==> src/rtl/shm_pipe_shifter.sv <==
// Pipelined SHM shift matrix: SHIFT/PASS/SWAP/ROT/ASHR on A/B word pairs with a valid/ready stall pipeline.
// Optional odd-parity output and input-parity checking are enabled by defining SHM_PARITY_EN.
module shm_pipe_shifter #(
  parameter int W      = 36,
  parameter int SCW    = 10,
  parameter int STAGES = 2
) (
  input  logic           clk,
  input  logic           CROBAR,
  input  logic           in_valid,
  output logic           in_ready,
  input  logic [W-1:0]   in_a,
  input  logic [W-1:0]   in_b,
  input  logic [2:0]     in_mode,
  input  logic [SCW-1:0] in_sc,
  input  logic [3:0]     in_tag,
`ifdef SHM_PARITY_EN
  input  logic           in_a_par,
  output logic           parity_err,
`endif
  output logic           out_valid,
  input  logic           out_ready,
  output logic [W-1:0]   out_sh,
  output logic [3:0]     out_tag,
  output logic           out_inh,
  output logic           out_par
);

  localparam int CW = $clog2(W);

  localparam logic [2:0] M_SHIFT  = 3'd0;
  localparam logic [2:0] M_PASS_A = 3'd1;
  localparam logic [2:0] M_PASS_B = 3'd2;
  localparam logic [2:0] M_SWAP_A = 3'd3;
  localparam logic [2:0] M_ROT    = 3'd4;
  localparam logic [2:0] M_ASHR   = 3'd5;

  typedef struct packed {
    logic [W-1:0]  a;
    logic [W-1:0]  b;
    logic [2:0]    mode;
    logic [CW-1:0] cnt;
    logic          inh;
    logic          zero;
    logic [3:0]    tag;
  } pay_t;

  logic [STAGES:1] r_v;
  logic [STAGES:1] w_adv;
  logic [STAGES:1] w_vsrc;
  pay_t            w_p0;
  pay_t            w_last_in;
  logic [W-1:0]    w_res;
  logic            w_load_last;
  logic [W-1:0]    r_sh;
  logic [3:0]      r_tag;
  logic            r_inh;

  // A stage advances if it or any stage downstream of it is empty, or the consumer takes the head.
  always_comb begin : adv_chain
    logic acc;
    w_adv = '0;
    acc   = out_ready;
    for (int k = STAGES; k >= 1; k--) begin
      acc      = acc | ~r_v[k];
      w_adv[k] = acc;
    end
  end

  always_comb begin
    w_vsrc    = '0;
    w_vsrc[1] = in_valid;
    for (int k = 2; k <= STAGES; k++) begin
      w_vsrc[k] = r_v[k-1];
    end
  end

  assign in_ready    = w_adv[1];
  assign out_valid   = r_v[STAGES];
  assign w_load_last = w_adv[STAGES] & w_vsrc[STAGES];

  always_ff @(posedge clk) begin
    if (CROBAR) begin
      r_v <= '0;
    end else begin
      for (int k = 1; k <= STAGES; k++) begin
        if (w_adv[k]) r_v[k] <= w_vsrc[k];
      end
    end
  end

  // Count resolution: SHIFT with sc >= W moves B into the high operand so the last stage
  // always takes the upper word of {a,b} << cnt.
  always_comb begin
    w_p0      = '0;
    w_p0.a    = in_a;
    w_p0.b    = in_b;
    w_p0.mode = in_mode;
    w_p0.tag  = in_tag;
    case (in_mode)
      M_SHIFT: begin
        if (in_sc < SCW'(W)) begin
          w_p0.cnt = CW'(in_sc);
        end else if (in_sc < SCW'(2 * W)) begin
          w_p0.a   = in_b;
          w_p0.b   = '0;
          w_p0.cnt = CW'(in_sc - SCW'(W));
          w_p0.inh = 1'b1;
        end else begin
          w_p0.zero = 1'b1;
          w_p0.inh  = 1'b1;
        end
      end
      M_ROT:  w_p0.cnt = CW'(in_sc % SCW'(W));
      M_ASHR: w_p0.cnt = (in_sc > SCW'(W - 1)) ? CW'(W - 1) : CW'(in_sc);
      M_PASS_A, M_PASS_B, M_SWAP_A: w_p0.cnt = '0;
      default: begin
        w_p0.zero = 1'b1;
        w_p0.inh  = 1'b1;
      end
    endcase
  end

  generate
    if (STAGES == 1) begin : g_one
      assign w_last_in = w_p0;
    end else begin : g_multi
      pay_t r_p [1:STAGES-1];

      always_ff @(posedge clk) begin
        if (CROBAR) begin
          for (int k = 1; k < STAGES; k++) r_p[k] <= '0;
        end else begin
          if (w_adv[1] && in_valid) r_p[1] <= w_p0;
          for (int k = 2; k < STAGES; k++) begin
            if (w_adv[k] && r_v[k-1]) r_p[k] <= r_p[k-1];
          end
        end
      end

      assign w_last_in = r_p[STAGES-1];
    end
  endgenerate

  function automatic logic [W-1:0] f_result(input pay_t p);
    logic [W-1:0] r;
    r = '0;
    if (!p.zero) begin
      case (p.mode)
        M_SHIFT:  r = W'(({p.a, p.b} << p.cnt) >> W);
        M_PASS_A: r = p.a;
        M_PASS_B: r = p.b;
        M_SWAP_A: r = {p.a[W/2-1:0], p.a[W-1:W/2]};
        M_ROT:    r = W'(({p.a, p.a} << p.cnt) >> W);
        M_ASHR:   r = W'($unsigned($signed(p.a) >>> p.cnt));
        default:  r = '0;
      endcase
    end
    return r;
  endfunction

  assign w_res = f_result(w_last_in);

  always_ff @(posedge clk) begin
    if (CROBAR) begin
      r_sh  <= '0;
      r_tag <= '0;
      r_inh <= 1'b0;
    end else if (w_load_last) begin
      r_sh  <= w_res;
      r_tag <= w_last_in.tag;
      r_inh <= w_last_in.inh;
    end
  end

  assign out_sh  = r_sh;
  assign out_tag = r_tag;
  assign out_inh = r_inh;

`ifdef SHM_PARITY_EN
  logic r_par;
  logic r_perr;

  always_ff @(posedge clk) begin
    if (CROBAR) begin
      r_par <= 1'b0;
    end else if (w_load_last) begin
      r_par <= ~(^w_res);
    end
  end

  // Request parity is odd over {a, a_par}; flagged only for requests actually accepted.
  always_ff @(posedge clk) begin
    if (CROBAR) begin
      r_perr <= 1'b0;
    end else begin
      r_perr <= in_valid & w_adv[1] & ~(^{in_a, in_a_par});
    end
  end

  assign out_par    = r_par;
  assign parity_err = r_perr;
`else
  assign out_par = 1'b0;
`endif

endmodule

==> config.mk <==
export PLATFORM = ihp-sg13g2
export DESIGN_NAME = shm_pipe_shifter
export DESIGN_NICKNAME = d
export VERILOG_FILES = /design/src/rtl/shm_pipe_shifter.sv
export SDC_FILE = /design/constraint.sdc
export NUM_CORES = 1
export LEC_CHECK = 0
export BUFFER_PORTS_ARGS = -buffer_cell sg13g2_buf_1
export CAP_MARGIN = 10
export CORE_UTILIZATION = 68
export CTS_CLUSTER_SIZE = 7
export DETAILED_ROUTE_END_ITERATION = 12
export PLACE_DENSITY = 0.92
export SLEW_MARGIN = 20
export SYNTH_ARGS = -nofsm -noshare
export SYNTH_HDL_FRONTEND = slang
export SYNTH_SLANG_ARGS = --single-unit
==> constraint.sdc <==
create_clock -name clk -period 3 [get_ports clk]
set_clock_uncertainty 0.05 [all_clocks]
set_input_delay 0.3 -clock clk [delete_from_list [all_inputs] [get_ports clk]]
set_output_delay 0.3 -clock clk [all_outputs]
set_load 0.03 [all_outputs]
* Word level (Yosys, flattened, before mapping) *
Memory sizes are Yosys's and may differ from the RTL's.
Cells that the tools add are included.

cells by class
  add/sub/neg operators = 1
  div/mod/pow operators = 1
  magnitude comparators = 3
  equal/unequal tests = 10
  shifts and indexed selects = 3
  mux-type cells = 18
  bitwise logic cells = 6
  reduce and logical (&&, ||, !) cells = 4

operators with widths
  operator                                                               number
  72-bit two-way mux                                                     3
  36-bit case mux with 6 select lines                                    1
  72-bit by 6-bit left shift with 72-bit output                          2
  87-bit two-way mux                                                     1
  36-bit two-way mux                                                     1
  36-bit by 6-bit >>> shifter with 36-bit output                         1
  6-bit two-way mux                                                      3
  6-bit case mux with 3 select lines                                     1
  3-bit by 2-bit == test with 1-bit output, second input constant        4
  3-bit == test, second input constant                                   4
  10-bit by 6-bit > comparator with 1-bit output, second input constant  1
  10-bit by 6-bit < comparator with 1-bit output, second input constant  1
  10-bit by 7-bit < comparator with 1-bit output, second input constant  1
  10-bit by 6-bit modulo with 10-bit output, second input constant       1
  3-bit by 1-bit == test with 1-bit output, second input constant        2
  3-bit logical NOT                                                      2
  1-bit two-way mux                                                      6
  6-bit subtractor, second input constant                                1
  5-bit OR reduction                                                     1
  2-bit case mux with 2 select lines                                     1
  1-bit bitwise OR                                                       3
  2-bit two-way mux                                                      1
  1-bit inverter                                                         2
  1-bit bitwise AND                                                      1
  1-bit logical AND                                                      1

storage, ports and cells
  register bits = 43
  RAM bits = 87
  input port bits = 93
  output and inout bits = 44
  memories kept = 1

memories
  memory       words  width  rd ports  clocked after Yosys merged registers in  write ports  RTL line  RTL
  g_multi.r_p  1      87     1         0                                        1            128       pay_t r_p [1:STAGES-1];

* Logic depth before layout (Yosys ltp) *
Gate-level depths: netlist (run 1).

  depth after elaboration = 8
  mapped depth = 13

* Least setup slack after synthesis (run 1) *
OpenSTA, ideal clock, no wires.

  path type = reg-to-reg
  start point = mem g_multi.r_p[1][12] (netlist bit)
  end point = reg r_sh[32] (netlist: out_sh[32])
  arrival = 1523 ps
  data required time = 2829 ps
  setup slack = 1306 ps
  cell stages (with the launch flop) = 14
  buffers on the path = 5
  period minus slack after synthesis = 1694 ps
  cells stage by stage = dfrbpq_1 > buf_8 > nor2_2 > buf_8 > nand2_2 > buf_16 > buf_16 > mux2_1 > buf_4 > mux4_1 > mux4_1 > mux2_1 > a221oi_1 > nor2_1

on the way
  longest elaborated chain between the ends = 4
  elaborated cells between the ends (all ways) = 9
  classes of those cells = eq/ne: 5; mux: 2; reduce/logical: 1; memory: 1

RTL lines
  element                                      RTL line  RTL
  from (decl)                                  128
  memory read 1 x 87 bit (*)                   n/a
  3-bit == test, or another cell as far along  149       case (p.mode)
  36-bit case mux with 6 select lines (*)      149
  36-bit two-way mux (*)                       148       if (!p.zero) begin
  to (signal assigned)                         170       r_sh <= w_res;
  to (decl)                                    55        logic [W-1:0] r_sh;

Every way passes the cells marked *; elsewhere a longest branch is shown, timed or not.
A chain may end at the register's enable or synchronous reset.

* Worst setup path in the final report (run 1) *
  start point = mem g_multi.r_p[1][6] (netlist bit)
  end point = reg r_sh[32] (netlist: out_sh[32])

on the way
  longest elaborated chain between the ends = 4
  elaborated cells between the ends (all ways) = 6
  classes of those cells = shift: 3; mux: 2; memory: 1

RTL lines
  element                                                                       RTL line  RTL
  memory read 1 x 87 bit (*)                                                    n/a
  36-bit by 6-bit >>> shifter with 36-bit output, or another cell as far along  155       M_ASHR: r = W'($unsigned($signed(p.a) >>> p.cnt));
  36-bit case mux with 6 select lines (*)                                       149
  36-bit two-way mux (*)                                                        148

Marks and branches as above.

==> results of run 1 <==
## through the flow
stage	setup slack (ps)	power, mW	std cells	area, um2
3_3_place_gp	731	3.56	2002	27900
6_report	424	6.04	2053	29400
5_1_grt	357	6.15	2053	29400
3_5_place_dp	647	3.61	2002	27900
2_1_floorplan	1310	3.33	1880	27700
4_1_cts	535	5.94	2053	29400
## logic make-up after synthesis
kind of cell,Yosys count,synth area share (%)
buffers and inverters,360,11.9
other,2,0.0542
muxes,386,33.7
xor gates and xnor gates,2,0.108
AOI/OAI and AO/OA,433,16.7
DFF,130,23.8
and+or+nand+nor,438,13.8
## report_power, final
part	switching (mW)	total [mW]	internal (mW)
registers	0.0749	2.53	2.45
logic	0.734	1.19	0.456
clock network	0.740	2.32	1.58
## per-layer routing
layer   wire length [um]  vias to the layer above  GRT usage, %
Metal4             21800                      473          11.3
Metal2             32700                     7925          48.2
Metal1                 -                     7056             -
Metal5              3400                        -          1.03
Metal3             35000                     2538          30.4
## state kept, by name (all words and copies together) (netlist names)
| signal | cells |
|---|---|
| r_v | 2 |
| out_sh | 36 |
| g_multi.r_p | 87 |
| out_inh | 1 |
| out_tag | 4 |
## final timing paths
check                                  startpoint                          endpoint  depth (start not counted)
setup / recovery  g_multi.r_p[1][6]$_SDFFCE_PN0P_           out_sh[32]$_SDFFE_PP0P_                         10
hold / removal                            in_b[5]  g_multi.r_p[1][20]$_SDFFCE_PN0P_                          3
setup reg to reg  g_multi.r_p[1][6]$_SDFFCE_PN0P_           out_sh[32]$_SDFFE_PP0P_                         10
hold reg to reg           out_tag[2]$_SDFFE_PP0P_           out_tag[2]$_SDFFE_PP0P_                          2
## worst max-delay path, stage by stage, from the launching register on
cell and delay [ps]:
dfrbpq_1 280, buf_1 300, buf_1 230, inv_1 210, a21oi_1 160, a21oi_1 240
mux4_1 280, mux4_1 230, mux2_1 160, a221oi_1 250, nor2_1 70
## placed cells by master, fill, tap and decap left out, drive strengths merged, types with 14 or more instances in the layout
master	instances
dfrbpq	130
and2	22
buf	422
a22oi	158
nand2b	21
or2	21
nor3	27
o21ai	128
inv	111
mux2	285
nor2b	22
nand2	108
nand3	24
a21oi	93
tiehi	130
nor2	144
nand4	14
a221oi	45
mux4	101
## layout make-up
type	count	area [um2]	share of cell area, %
multi-input cells	1259	17200	58.6
flip-flops and latches	130	6370	21.6
repair buffers	373	2740	9.33
clock buffers	49	1500	5.11
tie cells	131	951	3.23
inverters	109	595	2.02
clock inverters	2	10.9	0.0370
==> impl_results.md, run 1 <==
- DRC: 0
- Post-Synthesis Cells: 1,751
- Peak supply drop: 4.21 mV
- Seq cells post-synth: 130
- Clock slew at reported path FFs: 30 ps
- Crit path max fanout: 8
- F_max: 388 MHz
- Ports: 137
- Buffers on Ports: 135
- Root buffer cell: buf_8
- Die W: 234 um
- Outcome: complete, but fails checks
- Antenna Diode Count: 0
- WL final: 92,900 um
- Post-DP HPWL: 68,800 um
- Routed vias: 18,000
- H-Tree Depth: 5
- Ys flop type: dfrbpq_1
- Die Ht: 234 um
- RSZ-0062 raised after global routing: no
- Synth Warn #: 1
- Synth top area share: 23.8%
- Number of buffers created by CTS: 49
- Total core area: 39,000 um2
- Post-CTS setup buffer count: 0
- Reported leakage power: 832 nW
- Hold WS: 48.6 ps
- Antenna-violating nets left: 0
- Nets: 2,146
- DRT Pass-1 Iters: 9
- Row count: 52
- Vias in the first global route: 16,700
- Seq/Total Area, Yosys: 23.8%
- PostCTS Resize Cnt: 0
- Grt total ovfl: 0
- Failing checks: fanout limit
- Layout cell share with drive strength beyond 1: 3.41%
- Post-synth top cells: mux2_1 (283), a22oi_1 (158), nor2_1 (141), dfrbpq_1 (130), o21ai_1 (128)
- Utilization after layout: 75.5%
- Synthesized area: 26,800 um2
- Max-fanout violation count: 1
- Starting density of the core: 68.8%
- Die Area: 54,600 um2
- Final period utilization: 85.9%
- Min cycle time layout: 2580 ps
- Initial antenna violation count: 0
- Maxcap violations: 0
- Rel. slew slack: 66.8%
- Top post-synthesis cells by area: dfrbpq_1 (24%), mux2_1 (19%), mux4_1 (14%)
- Hold Vio Cnt, Final: 0
- TNS Setup: 0 ps
- Routability cong.: 0.701
- Critical Path Start Type: flop
- Reg2reg setup slack: 420 ps
- Top-count cell post-synth: mux2_1
- Yosys top cell by area: dfrbpq_1
- Hold Crit Class: input port to flop
- Fillers: 1,458
- Clk buf depth: 3
- Largest net degree at the start of global routing: 17
- Synth unique cells: 39
- Worst Tran Pin Value: 833 ps
- Critical path data arrival time: 2800 ps
- Starting DRT DRC Count: 3,421
- Cell Pwr Density: 205 nW/um2
- Total track usage: 22.0%
- Clock sinks: 130
- Vias per std cell: 8.76
- Well Taps: 0
- Critical path type: flop to flop
- TritonCTS clock tree: built
- Later-pin clock latency in the skew report: 400 ps
- Final Max Tran Viols: 0
- Post-CTS Hold Buffers: 0
- Area grow syn2layout: 9.73%
- Synthesized area per cell: 15.3 um2
- First-pass GRT wire length: 134,000 um
- CP endpoint kind: flop
- CP required: 3220 ps
- Setup violators final: 0
- Routed len/inst: 45.3 um
Power figures use the tool's default switching activity.
==> run 2: changes to the inputs <==
- CELL_PAD_IN_SITES_DETAIL_PLACEMENT: not set -> 2
- CELL_PAD_IN_SITES_GLOBAL_PLACEMENT: not set -> 2
- CORE_UTILIZATION: 68 -> 45
==> impl_results.md, run 2 (synthesis results as in run 1) <==
- Commonest non-fill, non-tap cells in the layout: buf_1 (368), mux2_1 (283), a22oi_1 (158)
- Vias in the first global route: 17,500 (+5.1%)
- Total track usage: 19.7% (-2.2 points)
- Critical Path Start Type: flop
- PostCTS Resize Cnt: 0 (unchanged)
- Routed len/inst: 57.9 um (+28%)
- Row count: 64 (+23%)
- WL final: 119,000 um (+28%)
- Buffers on Ports: 135 (unchanged)
- Well Taps: 0 (unchanged)
- Final period utilization: 90.7% (+4.8 points)
- Total core area: 58,900 um2 (+51%)
- Number of buffers created by CTS: 49 (unchanged)
- Hold Crit Class: input port to flop
- Post-DP HPWL: 89,200 um (+30%)
- Critical path type: flop to flop
- Switching share of power: 27.5% (+1.9 points)
- Hold Vio Cnt, Final: 0 (unchanged)
- Grt total ovfl: 0 (unchanged)
- Clk network pwr share: 38.3% (-0.2 points)
- Root buffer cell: buf_8
- Switching Power: 1.70 mW (+10%)
- Worst Tran Pin Value: 613 ps (-220 ps)
- Maxcap violations: 0 (unchanged)
- Peak supply drop: 9.15 mV (+120%)
- Clock slew at reported path FFs: 30 ps (about the same)
- Clk buf depth: 3 (unchanged)
- F_max: 368 MHz (-5.3%)
- Max reg flops: 87 (unchanged)
- Setup violators final: 0 (unchanged)
- Die W: 279 um (+19%)
- Rel. slew slack: 75.6% (+8.8 points)
- Crit-path slowest cell: o21ai_1
- Area grow syn2layout: 9.83% (about the same)
- Post-CTS Hold Buffers: 0 (unchanged)
- Utilization after layout: 50.0% (-25 points)
- CP required: 3210 ps (about the same)
- Worst R2R Path Depth: 10 (unchanged)
- Outcome: complete, but fails checks
- H-Tree Depth: 5 (unchanged)
- Final Non-Filler Cells: 2,059 (+0.29%)
- TritonCTS clock tree: built
- Largest net degree at the start of global routing: 17 (unchanged)
- Comb pwr share: 20.7% (+1.0 points)
- Post-CTS setup buffer count: 0 (unchanged)
- Commonest non-fill, non-tap cell in the layout: buf_1
- First-pass GRT wire length: 165,000 um (+23%)
- Hold path depth: 3 (unchanged)
- Initial antenna violation count: 0 (unchanged)
- CP endpoint kind: flop
- Die Area: 77,900 um2 (+43%)
- Later-pin clock latency in the skew report: 390 ps (about the same)
- Ports: 137 (unchanged)
- Inst Count DP: 2,008 (+0.30%)
- Antenna-violating nets left: 0 (unchanged)
- Starting density of the core: 45.5% (-23 points)
- Hold WS: 55.7 ps (+7.08 ps)
- Cell Int Power: 4.49 mW (about the same)
- Routability cong.: 0.648 (-7.5%)
- Worst path max stage delay: 360 ps (+60 ps)
- Routed vias: 18,100 (+0.51%)
- Final Max Tran Viols: 0 (unchanged)
- RSZ-0062 raised after global routing: no
- Crit path max fanout: 8 (unchanged)
- Failing checks: fanout limit
- Die Ht: 279 um (+19%)
- Starting DRT DRC Count: 2,350 (-31%)
- Worst-path cell chain: buf_1 -> or2_1 -> buf_1 -> o21ai_1 -> a21oi_1 -> mux4_1 -> mux4_1 -> mux2_1 -> a221oi_1 -> nor2_1
- Nets: 2,152 (+0.28%)
- Most flop-heavy register: g_multi.r_p
- Clock sinks: 130 (unchanged)
- Vias per std cell: 8.78 (+0.22%)
- Layout cell share with drive strength beyond 1: 3.40% (-0.0099 points)
- Critical path data arrival time: 2930 ps (+130 ps)
- Flop pwr share: 41.0% (-0.8 points)
- Max-fanout violation count: 1 (unchanged)
- Cell Pwr Density: 211 nW/um2 (+2.5%)
- TNS Setup: 0 ps (unchanged)
- DRT Pass-1 Iters: 7 (-2)
- Min cycle time layout: 2720 ps (+144 ps)
- Reported leakage power: 1960 nW (+140%)
- DRC: 0 (unchanged)
- Antenna Diode Count: 0 (unchanged)
[run 2: layer usage]
metal	global-route usage, %	up-vias	routed length [um]
Metal3	28.4	1974	48100
Metal2	46.4	8934	50000
Metal5	0.362	-	1320
Metal1	-	7061	-
Metal4	6.20	115	19800
[run 2: area by class of cell]
cell class | count | area [um2]
fill | 3783 | 29400
multi-input combinational | 1259 | 17200
sequential | 130 | 6370
timing repair buffer | 379 | 2770
clock buffer | 49 | 1500
tie | 131 | 951
inverter | 109 | 595
clock inverter | 2 | 10.9
[run 2: final timing paths]
check                                         from                         endpoint  slack [ps]
setup / recovery  g_multi.r_p[1][13]$_SDFFCE_PN0P_          out_sh[32]$_SDFFE_PP0P_         280
hold / removal                           in_tag[0]  g_multi.r_p[1][0]$_SDFFCE_PN0P_          60
setup reg to reg  g_multi.r_p[1][13]$_SDFFCE_PN0P_          out_sh[32]$_SDFFE_PP0P_         280
hold reg to reg            out_tag[0]$_SDFFE_PP0P_          out_tag[0]$_SDFFE_PP0P_         260
[run 2: per-stage QoR]
| step | setup slack (ps) | power (mW) | instance area, um2 |
|---|---|---|---|
| 2_1_floorplan | 1310 | 3.33 | 27700 |
| 3_3_place_gp | 630 | 3.62 | 27900 |
| 3_5_place_dp | 505 | 3.71 | 27900 |
| 4_1_cts | 425 | 6.11 | 29400 |
| 5_1_grt | 250 | 6.32 | 29400 |
| 6_report | 280 | 6.20 | 29400 |
[run 2: power groups by stage]
stage               Combinational, mW  Clock, mW  Sequential, mW
finish                           1.28       2.37            2.54
global route                     1.32       2.46            2.55
CTS                              1.21       2.36            2.54
global placement                 1.08          0            2.54
floorplan                       0.814          0            2.51
detailed placement               1.16          0            2.55
[run 2: critical path: cells and delay by family (launching register included)]
family	cells	cell delay [ps]
multiplexers	3	750
buffers and inverters	2	380
AND/OR/NAND/NOR	2	320
flip-flops	1	220
AO/OA/AOI/OAI	3	860
==> run 3: changes to the inputs <==
--- a/config.mk
+++ b/config.mk
@@ -10,8 +10,8 @@
 export CELL_PAD_IN_SITES_DETAIL_PLACEMENT = 2
 export CELL_PAD_IN_SITES_GLOBAL_PLACEMENT = 2
-export CORE_UTILIZATION = 45
+export CORE_UTILIZATION = 25
 export CTS_CLUSTER_SIZE = 7
 export DETAILED_ROUTE_END_ITERATION = 12
-export PLACE_DENSITY = 0.92
+export PLACE_DENSITY = 0.57
 export SLEW_MARGIN = 20
 export SYNTH_ARGS = -nofsm -noshare
==> constraint.sdc (replaced) <==
create_clock -name clk -period 3 [get_ports clk]
set_clock_uncertainty 0.05 [all_clocks]
set_input_delay 0.15 -clock clk [delete_from_list [all_inputs] [get_ports clk]]
set_output_delay 0.15 -clock clk [all_outputs]
set_load 0.03 [all_outputs]
==> impl_results.md, run 3 (synthesis results as in run 1) <==
- Outcome: complete, but fails checks
- Failing checks: fanout limit
- Ports: 137 (unchanged)
- Die Area: 131,000 um2 (+69%)
- DP Worst Slack: 605 ps (+100 ps)
- Critical path type: flop to flop
- WL final: 109,000 um (-8.7%)
- F_max: 401 MHz (+9.2%)
- CP required: 3120 ps (-90 ps)
- Layout cell share with drive strength beyond 1: 3.92% (+0.52 points)
- Final Non-Filler Cells: 2,143 (+4.1%)
- Reported leakage power: 4800 nW (+140%)
- Commonest non-fill, non-tap cells in the layout: buf_1 (361), mux2_1 (283), a22oi_1 (158)
- Row count: 86 (+34%)
- Routability cong.: 0.563 (-13%)
- Most flop-heavy register: g_multi.r_p
- Final worst slack: 508 ps (+228 ps)
- Critical path data arrival time: 2610 ps (-320 ps)
- Antenna Diode Count: 0 (unchanged)
- Grt total ovfl: 0 (unchanged)
- Pwr Total: 7.01 mW (+13%)
- Starting density of the core: 25.2% (-20 points)
- Later-pin clock latency in the skew report: 330 ps (-60 ps)
- First-pass GRT wire length: 149,000 um (-9.9%)
- Worst path buffer plus inverter count: 4 (+2)
- CP endpoint kind: flop
- Worst-path cell chain: buf_8 -> buf_1 -> buf_2 -> buf_4 -> mux2_1 -> mux2_1 -> mux2_1 -> mux2_1 -> a221oi_1 -> nand4_1 -> and2_1
- Critical Path Most Common Cell: mux2_1
- Final Max Tran Viols: 0 (unchanged)
- Max-fanout violation count: 1 (unchanged)
- Die W: 362 um (+30%)
- Vias in the first global route: 16,400 (-6.4%)
- Max reg flops: 87 (unchanged)
- Hold Crit Class: input port to flop
- Hold WS: 68.3 ps (+12.6 ps)
- Area grow syn2layout: 17.6%
- Routed vias: 15,800 (-13%)
- Total track usage: 10.6% (-9.2 points)
- Vias per std cell: 7.36 (-16%)
- Die Ht: 362 um (+30%)
- Routed len/inst: 50.8 um (-12%)
- Well Taps: 0 (unchanged)
- Clock sinks: 130 (unchanged)
- TNS Setup: 0 ps (unchanged)
- Top cell family by delay on the critical path: multiplexers
- Maxcap violations: 0 (unchanged)
- Root buffer cell: buf_16
- Fillers: 7,482 (+98%)
- Rel. slew slack: 76.4% (+0.81 points)
- Total core area: 106,000 um2 (+80%)
- Reg2reg setup slack: 510 ps (+230 ps)
- DRT Pass-1 Iters: 5 (-2)
- Min cycle time layout: 2490 ps (-228 ps)
- Commonest non-fill, non-tap cell in the layout: buf_1
- Hold Vio Cnt, Final: 0 (unchanged)
- RSZ-0062 raised after global routing: no
- Final period utilization: 83.1% (-7.6 points)
- Post-DP HPWL: 91,800 um (+2.9%)
- Cell Pwr Density: 222 nW/um2 (+5.6%)
- Clk buf depth: 3 (unchanged)
- Nets: 2,236 (+3.9%)
- Worst Tran Pin Value: 593 ps (-20.2 ps)
- Placed Area: 28,000 um2 (+0.38%)
- Utilization after layout: 29.7% (-20 points)
- DRC: 0 (unchanged)
- Clock slew at reported path FFs: 20 ps (about the same)
- Largest net degree at the start of global routing: 17 (unchanged)
- Worst path max stage delay: 280 ps (-80 ps)
- Antenna-violating nets left: 0 (unchanged)
- Peak supply drop: 6.79 mV (-26%)
- Crit-path slowest cell: dfrbpq_1
- Crit path max fanout: 7 (-1)
- Post-CTS setup buffer count: 0 (unchanged)
- Initial antenna violation count: 0 (unchanged)
- TritonCTS clock tree: built
- H-Tree Depth: 5 (unchanged)
- Inst Count DP: 2,015 (+0.35%)
- Final cell area excluding filler cells: 31,500 um2 (+7.1%)
- Starting DRT DRC Count: 1,298 (-45%)
- Critical Path Start Type: flop
- Buffers on Ports: 135 (unchanged)
- Setup violators final: 0 (unchanged)
- Number of buffers created by CTS: 49 (unchanged)
[run 3: cell count changes in the layout (fill, tap and decap cells not counted)]
| cell | delta |
|---|---|
| buf_1 | -7 |
| buf_16 | +33 |
| buf_2 | +10 |
| buf_4 | +3 |
| buf_8 | -32 |
| dlygate4sd3_1 | +77 |
[run 3: tightest hold or removal path: stages]
cell,delay [ps]
buf_1,60
nand2b_1,90
a21oi_1,70
[run 3: worst paths after layout]
path	from	to	depth (start not counted)
max reg2reg	g_multi.r_p[1][6]$_SDFFCE_PN0P_	out_sh[17]$_SDFFE_PP0P_	11
min reg2reg	out_tag[2]$_SDFFE_PP0P_	out_tag[2]$_SDFFE_PP0P_	2
max	g_multi.r_p[1][6]$_SDFFCE_PN0P_	out_sh[17]$_SDFFE_PP0P_	11
min	out_ready	r_v[2]$_SDFFE_PP0P_	3
[run 3: area by class of cell]
cell class | instances | area [um2] | area share (%)
Multi-Input combinational cell | 1259 | 17200 | 54.7
Sequential cell | 130 | 6370 | 20.2
Timing Repair Buffer | 463 | 4140 | 13.1
Clock buffer | 49 | 2220 | 7.05
Tie cell | 131 | 951 | 3.02
Inverter | 109 | 595 | 1.89
Clock inverter | 2 | 10.9 | 0.0345
[run 3: routing by layer]
layer | up-vias | wire length [um] | global-route usage, %
Metal1 | 7244 | - | -
Metal2 | 7843 | 49500 | 23.6
Metal5 | - | 360 | 0.0260
Metal3 | 660 | 52700 | 18.5
Metal4 | 33 | 6320 | 0.482
[run 3: what timing repair did]
action | CTS | global route
endpoints found under the hold margin | 42 | 35
gates resized for setup | 0 | 0
hold buffers | 42 | 35
[run 3: report_power, final]
group | total (mW) | internal, mW | switching (mW)
sequential | 2.53 | 2.46 | 0.0717
clock | 3.20 | 2.36 | 0.830
combinational | 1.28 | 0.511 | 0.770
total | 7.01 | 5.33 | 1.67
